### src/rtl/reorder_buffer.sv
// Circular reorder buffer: in-order allocation, out-of-order writeback,
// in-order single-entry commit with branch-mispredict flush.
module reorder_buffer #(
    parameter int ROB_INDEX_BIT = 3
) (
    input  logic                     clk_in,
    input  logic                     rst_in,
    input  logic                     rdy_in,
    input  logic                     issue_valid,
    input  logic [4:0]               issue_rd,
    input  logic                     issue_is_br,
    input  logic                     issue_pred_taken,
    input  logic                     issue_ready,
    input  logic [31:0]              issue_val,
    output logic                     full,
    output logic [ROB_INDEX_BIT-1:0] issue_rob_id,
    input  logic                     wb_valid,
    input  logic [ROB_INDEX_BIT-1:0] wb_rob_id,
    input  logic [31:0]              wb_val,
    input  logic                     wb_taken,
    input  logic [31:0]              wb_target,
    input  logic [ROB_INDEX_BIT-1:0] qry_id1,
    input  logic [ROB_INDEX_BIT-1:0] qry_id2,
    output logic                     qry_ready1,
    output logic [31:0]              qry_val1,
    output logic                     qry_ready2,
    output logic [31:0]              qry_val2,
    output logic [4:0]               commit_rd,
    output logic [31:0]              commit_val,
    output logic [ROB_INDEX_BIT-1:0] commit_rob_id,
    output logic                     clear,
    output logic [31:0]              redirect_pc
);

    localparam int DEPTH = 1 << ROB_INDEX_BIT;
    localparam int CW    = ROB_INDEX_BIT + 1;
    localparam logic [ROB_INDEX_BIT-1:0] IDX_ONE = ROB_INDEX_BIT'(1);
    localparam logic [CW-1:0]            CNT_ONE = CW'(1);

    logic [ROB_INDEX_BIT-1:0] head_r;
    logic [ROB_INDEX_BIT-1:0] tail_r;
    logic [CW-1:0]            count_r;

    logic [DEPTH-1:0]         busy_r;
    logic [DEPTH-1:0]         ready_r;
    logic [DEPTH-1:0]         is_br_r;
    logic [DEPTH-1:0]         pred_r;
    logic [DEPTH-1:0]         taken_r;
    logic [DEPTH-1:0][4:0]    rd_r;
    logic [DEPTH-1:0][31:0]   val_r;
    logic [DEPTH-1:0][31:0]   target_r;

    logic full_s;
    logic do_commit_s;
    logic mispredict_s;
    logic do_issue_s;
    logic do_wb_s;

    assign full         = full_s;
    assign issue_rob_id = tail_r;

    // Per-cycle decisions; the cycle in which clear is high accepts no issue or writeback
    always_comb begin
        full_s       = (count_r == CW'(DEPTH));
        do_commit_s  = !clear && (count_r != {CW{1'b0}}) && ready_r[head_r];
        mispredict_s = do_commit_s && is_br_r[head_r] && (taken_r[head_r] != pred_r[head_r]);
        do_issue_s   = issue_valid && !full_s && !clear;
        do_wb_s      = wb_valid && !clear && busy_r[wb_rob_id];
    end

    // Operand lookups with same-cycle writeback bypass
    always_comb begin
        qry_ready1 = ready_r[qry_id1];
        qry_val1   = val_r[qry_id1];
        qry_ready2 = ready_r[qry_id2];
        qry_val2   = val_r[qry_id2];
        if (wb_valid && (wb_rob_id == qry_id1)) begin
            qry_ready1 = 1'b1;
            qry_val1   = wb_val;
        end else begin
            qry_ready1 = ready_r[qry_id1];
            qry_val1   = val_r[qry_id1];
        end
        if (wb_valid && (wb_rob_id == qry_id2)) begin
            qry_ready2 = 1'b1;
            qry_val2   = wb_val;
        end else begin
            qry_ready2 = ready_r[qry_id2];
            qry_val2   = val_r[qry_id2];
        end
    end

    // Entry storage, pointers and the registered commit/flush outputs
    always_ff @(posedge clk_in) begin
        if (rst_in) begin
            head_r        <= {ROB_INDEX_BIT{1'b0}};
            tail_r        <= {ROB_INDEX_BIT{1'b0}};
            count_r       <= {CW{1'b0}};
            busy_r        <= {DEPTH{1'b0}};
            ready_r       <= {DEPTH{1'b0}};
            is_br_r       <= {DEPTH{1'b0}};
            pred_r        <= {DEPTH{1'b0}};
            taken_r       <= {DEPTH{1'b0}};
            rd_r          <= {(DEPTH*5){1'b0}};
            val_r         <= {(DEPTH*32){1'b0}};
            target_r      <= {(DEPTH*32){1'b0}};
            commit_rd     <= 5'd0;
            commit_val    <= 32'd0;
            commit_rob_id <= {ROB_INDEX_BIT{1'b0}};
            clear         <= 1'b0;
            redirect_pc   <= 32'd0;
        end else if (rdy_in) begin
            commit_rd <= 5'd0;
            clear     <= 1'b0;
            if (mispredict_s) begin
                // Wrong-path entries are discarded wholesale, including this cycle's issue
                clear         <= 1'b1;
                redirect_pc   <= target_r[head_r];
                commit_val    <= val_r[head_r];
                commit_rob_id <= head_r;
                head_r        <= {ROB_INDEX_BIT{1'b0}};
                tail_r        <= {ROB_INDEX_BIT{1'b0}};
                count_r       <= {CW{1'b0}};
                busy_r        <= {DEPTH{1'b0}};
                ready_r       <= {DEPTH{1'b0}};
            end else begin
                if (do_wb_s) begin
                    ready_r[wb_rob_id]  <= 1'b1;
                    val_r[wb_rob_id]    <= wb_val;
                    taken_r[wb_rob_id]  <= wb_taken;
                    target_r[wb_rob_id] <= wb_target;
                end
                if (do_issue_s) begin
                    busy_r[tail_r]   <= 1'b1;
                    ready_r[tail_r]  <= issue_ready;
                    rd_r[tail_r]     <= issue_rd;
                    is_br_r[tail_r]  <= issue_is_br;
                    pred_r[tail_r]   <= issue_pred_taken;
                    taken_r[tail_r]  <= issue_pred_taken;
                    val_r[tail_r]    <= issue_val;
                    target_r[tail_r] <= 32'd0;
                    tail_r           <= tail_r + IDX_ONE;
                end
                if (do_commit_s) begin
                    busy_r[head_r]  <= 1'b0;
                    ready_r[head_r] <= 1'b0;
                    commit_rd       <= is_br_r[head_r] ? 5'd0 : rd_r[head_r];
                    commit_val      <= val_r[head_r];
                    commit_rob_id   <= head_r;
                    head_r          <= head_r + IDX_ONE;
                end
                case ({do_issue_s, do_commit_s})
                    2'b10:   count_r <= count_r + CNT_ONE;
                    2'b01:   count_r <= count_r - CNT_ONE;
                    default: count_r <= count_r;
                endcase
            end
        end
    end

endmodule
### config.mk
export PLATFORM = asap7
export DESIGN_NAME = reorder_buffer
export DESIGN_NICKNAME = d
export VERILOG_FILES = /design/src/rtl/reorder_buffer.sv
export SDC_FILE = /design/constraint.sdc
export NUM_CORES = 2
export LEC_CHECK = 0
export ABC_CLOCK_PERIOD_IN_PS = 837
export BUFFER_PORTS_ARGS = -buffer_cell BUFx4_ASAP7_75t_R
export CORE_ASPECT_RATIO = 0.7
export CORE_MARGIN = 2
export CORE_UTILIZATION = 40
export CORNER = TC
export DETAILED_ROUTE_END_ITERATION = 6
export PLACE_DENSITY = 0.64
export SLEW_MARGIN = 20
export SYNTH_ARGS = -nofsm -noshare
export SYNTH_HDL_FRONTEND = slang
export SYNTH_SLANG_ARGS = --single-unit
### constraint.sdc
# times in ps, capacitances in fF
create_clock -name clk_in -period 837 [get_ports clk_in]
set_clock_uncertainty 10 [all_clocks]
set_input_delay 41.85 -clock clk_in [delete_from_list [all_inputs] [get_ports clk_in]]
set_output_delay 41.85 -clock clk_in [all_outputs]
set_load 5 [all_outputs]
==> results.rst <==
.. list-table::
   :header-rows: 1

   * - Metric
     - Value
   * - Slowest Stage Delay on Critical Path
     - 132 ps
   * - Most frequent CP cell
     - OA211x2
   * - Global-route wire length before repair
     - 37.4 mm
   * - Number of antenna cells inserted
     - 0
   * - Xor and xnor fraction of the mapped netlist area
     - less than 1%
   * - Synthesized flop and latch total
     - 675
   * - Startpoint types
     - flip-flop
   * - Chip height
     - 40.6 µm
   * - GRT Total Usage
     - between 10% and 20%
   * - Detailed-routing wirelength on M2
     - approximately 9.3 mm
   * - Overflow left after global routing
     - 0
   * - M3 layer wire length in the routed design
     - ~12 mm
   * - Hold worst-path end
     - target_r[177]
   * - Final number of hold-violating endpoints
     - 0
   * - Number of gates resized after cts
     - 0
   * - Kind of cell adding the most delay to the critical path
     - compound AO/OA/AOI/OAI gates
   * - Max-slew violation total from the final report
     - 67
   * - Share of the synthesized area in the top cell type
     - about 26%
   * - Reg2Reg Launch Point
     - head_r[0]
   * - Overall die area
     - between 2000 and 2500 µm²
   * - Initial standard-cell utilization of the core
     - 40.5%
   * - Largest net degree at the start of global routing
     - 153
   * - Slew at the pin closest to its max-slew limit
     - about 350 ps
   * - Area growth from synthesis to layout
     - 2.01%
   * - Worst EP required
     - between 900 and 1000 ps
   * - Num Clock Sinks
     - between 600 and 700
   * - Via density per instance
     - 10.3
   * - Min-delay src
     - rst_in
   * - Relative slew margins
     - -8.86%
   * - Hold-critical path depth
     - 4
   * - Number of nets in the final layout
     - ~6300
   * - Placer congestion estimate
     - 0.594
   * - Site Rows
     - around 130
   * - TNS Setup
     - 0 ps
   * - Leading post-synthesis cells by cell area
     - DFFHQNx1, OA211x2, AOI211x1
   * - Result of the run
     - complete, but fails checks
   * - Detailed Route Iter0 Violations
     - approximately 1900
   * - Post-placement worst setup slack
     - 150 ps
   * - Vias in the first global route
     - between 50000 and 60000
   * - HPWL reported at the end of detailed placement
     - around 15 mm
   * - Number of warnings reported in the yosys synthesis log
     - 1
   * - Clock buffers created by TritonCTS
     - 40
   * - Fraction of layout cells with a size suffix above 1
     - ~36%
   * - Capturing point of the worst reg2reg path
     - redirect_pc[0]
   * - Mapped Nets
     - approximately 6600
   * - Period Utilization, post-route
     - roughly 87%
   * - # Max-Cap Violations
     - 0
   * - Fraction of the mapped netlist area in adder cells
     - 0.0267%
   * - Commonest cells post-synth
     - OA211x2, BUFx2, DFFHQNx1, INVx1, AO21x1
   * - Endpoint kind of the worst setup timing path
     - flip-flop
   * - CP max stage cell
     - INVx3
   * - R2R Setup Slk
     - about 110 ps
   * - M4 routed WL
     - about 5 mm
   * - Number of standard cells after synthesis
     - around 6500
   * - CTS tree
     - done
   * - Setup violations, final
     - 0
   * - Share of flip-flops with an asynchronous set or reset after synthesis
     - 0%
   * - Core Box Area
     - roughly 1900 µm²
   * - Total leakage power
     - 777 nW
   * - Ratio of total power to cell area
     - approximately 3300 nW/µm²
   * - Final critical-path setup slack
     - 108 ps
   * - Post-synthesis instance area
     - roughly 760 µm²
   * - Wire length after detailed routing
     - between 20 and 30 mm
   * - Buffer count from post-CTS setup fixing
     - 0
   * - Top cell type by total area after synthesis
     - DFFHQNx1
   * - Main combinational cell family by area after synthesis
     - compound AO/OA/AOI/OAI gates
   * - Average instance area after synthesis
     - 0.118 µm²
   * - Final Hold Slack
     - 10.5 ps
   * - Compound-gate portion of the synthesized area
     - a little over two fifths
   * - Most used standard cell by instance count after synthesis
     - OA211x2
   * - Arrival time worst endpoint
     - 793 ps
   * - Source-to-sink clock delay at the later pin of the worst-skew pair
     - 92 ps
   * - Remaining DRCs
     - 0
   * - Number of top-level pins
     - between 200 and 300
   * - CTS Buffer Depth
     - 3
   * - Fraction of the yosys area taken by sequential cells
     - around 26%
   * - Final ANT Viol Nets
     - 0
   * - Clock transition at path regs
     - around 23 ps
   * - Crit path buf inv count
     - 2
   * - Fmax
     - 1370 MHz
   * - Simple logic cell fraction of the synthesized area
     - between 20% and 30%
   * - Violated checks
     - slew limit
   * - Tmin final
     - about 730 ps
   * - Clock Root Buffer
     - BUFx16f
   * - Worst setup path category
     - reg2reg
   * - Worst-case reg-to-reg path depth
     - 8
   * - Post-synth cell types
     - between 40 and 50
   * - Floorplan die width
     - 56.3 µm
   * - Primary FF master, synth
     - DFFHQNx1
   * - Wire per inst
     - 4.09 µm
   * - Maximum net fanout on the critical path
     - 60
   * - Setup repair after global routing missed its margin
     - no
   * - Number of I/O port buffers
     - 261
   * - Cell Chain, Critical Path
     - INVx3, AO211x2, OA211x2, AOI211x1, OA21x2, BUFx3, NAND2x1, OA211x2
   * - Min-Delay Path Class
     - in2reg
   * - Number of detailed-routing iterations run before antenna repair
     - 6
   * - H-tree level count
     - 2
   * - Total via count in the routed design
     - about 68000
   * - Worst-case vdd ir drop
     - roughly 0.002 V
-- stage by stage --
step	cell area, µm²	power, mW	cells	util [%]
after CTS	777	2.54	6560	41.2
after floorplan	765	1.47	6509	-
final	780	2.56	6569	41.3
after global placement	751	1.57	6449	39.8
after global routing	780	2.59	6569	41.3
after detailed placement	751	1.58	6451	39.8
-- tightest hold or removal path, stage by stage --
cell    delay, ps
BUFx2          14
BUFx12         29
NOR2x1         15
AO21x1         21
-- final cells by class --
| type | count | area [µm²] |
|---|---|---|
| clock buffer | 57 | 22.0 |
| clock inverter | 15 | 1.66 |
| fill | 9093 | 1110 |
| inverter | 594 | 26.1 |
| multi-input combinational | 4400 | 477 |
| sequential | 675 | 197 |
| tap | 404 | 11.8 |
| timing repair buffer | 424 | 45.1 |
-- power by group --
part | internal [mW] | total (mW) | switching [mW]
Clock | 0.601 | 0.997 | 0.396
Sequential | 0.999 | 1.03 | 0.0309
Combinational | 0.204 | 0.532 | 0.327
-- how the worst max path moves through the flow --
stage | slack [ps] | start | depth (start not counted) | end
5_1_grt | 105 | head_r[0] | 8 | redirect_pc[29]
6_report | 108 | head_r[0] | 8 | redirect_pc[0]
3_3_place_gp | 152 | head_r[0] | 8 | redirect_pc[19]
2_1_floorplan | 454 | count_r[0] | 10 | val_r[13]
3_5_place_dp | 150 | head_r[0] | 8 | redirect_pc[19]
4_1_cts | 148 | head_r[0] | 8 | redirect_pc[19]
-- per-layer routing --
layer,track usage (%),up-vias,share of wire (%)
M1,-,22700,-
M6,0.109,0,0.21
M3,24.1,7226,44
M4,6.54,749,19
M7,0,-,0
M5,2.25,54,2.8
M2,32.2,36900,35
-- layout by cell type, fill, tap and decap left out, types with 5 or more instances in the layout --
cell	synthesis	layout
OA211x2	1300	1300
DFFHQNx1	675	672
INVx1	593	591
AO21x1	590	581
NAND2x1	574	574
AOI211x1	377	377
OR3x1	324	324
NOR2x1	313	313
AND2x2	286	286
BUFx4	0	257
AOI22x1	156	156
OR4x1	93	93
BUFx3	65	85
AO22x1	76	76
AND3x1	75	75
OA21x2	74	74
AND4x1	60	60
BUFx24	0	49
BUFx2	729	39
BUFx6f	36	27
AO32x1	17	17
OAI21x1	15	15
INVx3	0	13
AOI21x1	11	11
BUFx10	0	10
AO21x2	0	9
AO33x2	8	8
AND5x1	6	6
AOI221x1	6	6
NAND3x1	5	5
XNOR2x2	5	5
BUFx16f	0	5
-- flip-flops by register name (all words and copies together), names as in the netlist, 3 cells and up --
name / cells
val_r: 256
taken_r: 8
pred_r: 8
redirect_pc: 32
commit_rd: 5
target_r: 256
commit_rob_id: 3
head_r: 3
busy_r: 8
is_br_r: 8
commit_val: 32
rd_r: 40
count_r: 4
issue_rob_id: 3
ready_r: 8
-- cells by family (layout without fill, tap and decap cells) --
family,count (synthesis),after routing
AOI/OAI and AO/OA,2641,2641
and+or+nand+nor,1749,1749
buffers and inverters,1434,1090
DFF,675,675
xor gates and xnor gates,9,9
adders and majority gates,1,1
-- what timing repair did --
action	4_1_cts	5_1_grt
endpoints found under the setup margin	0	0
hold buffers	37	0
hold endpoints to repair	278	0
Note: power is estimated with default switching activity, not from simulation.
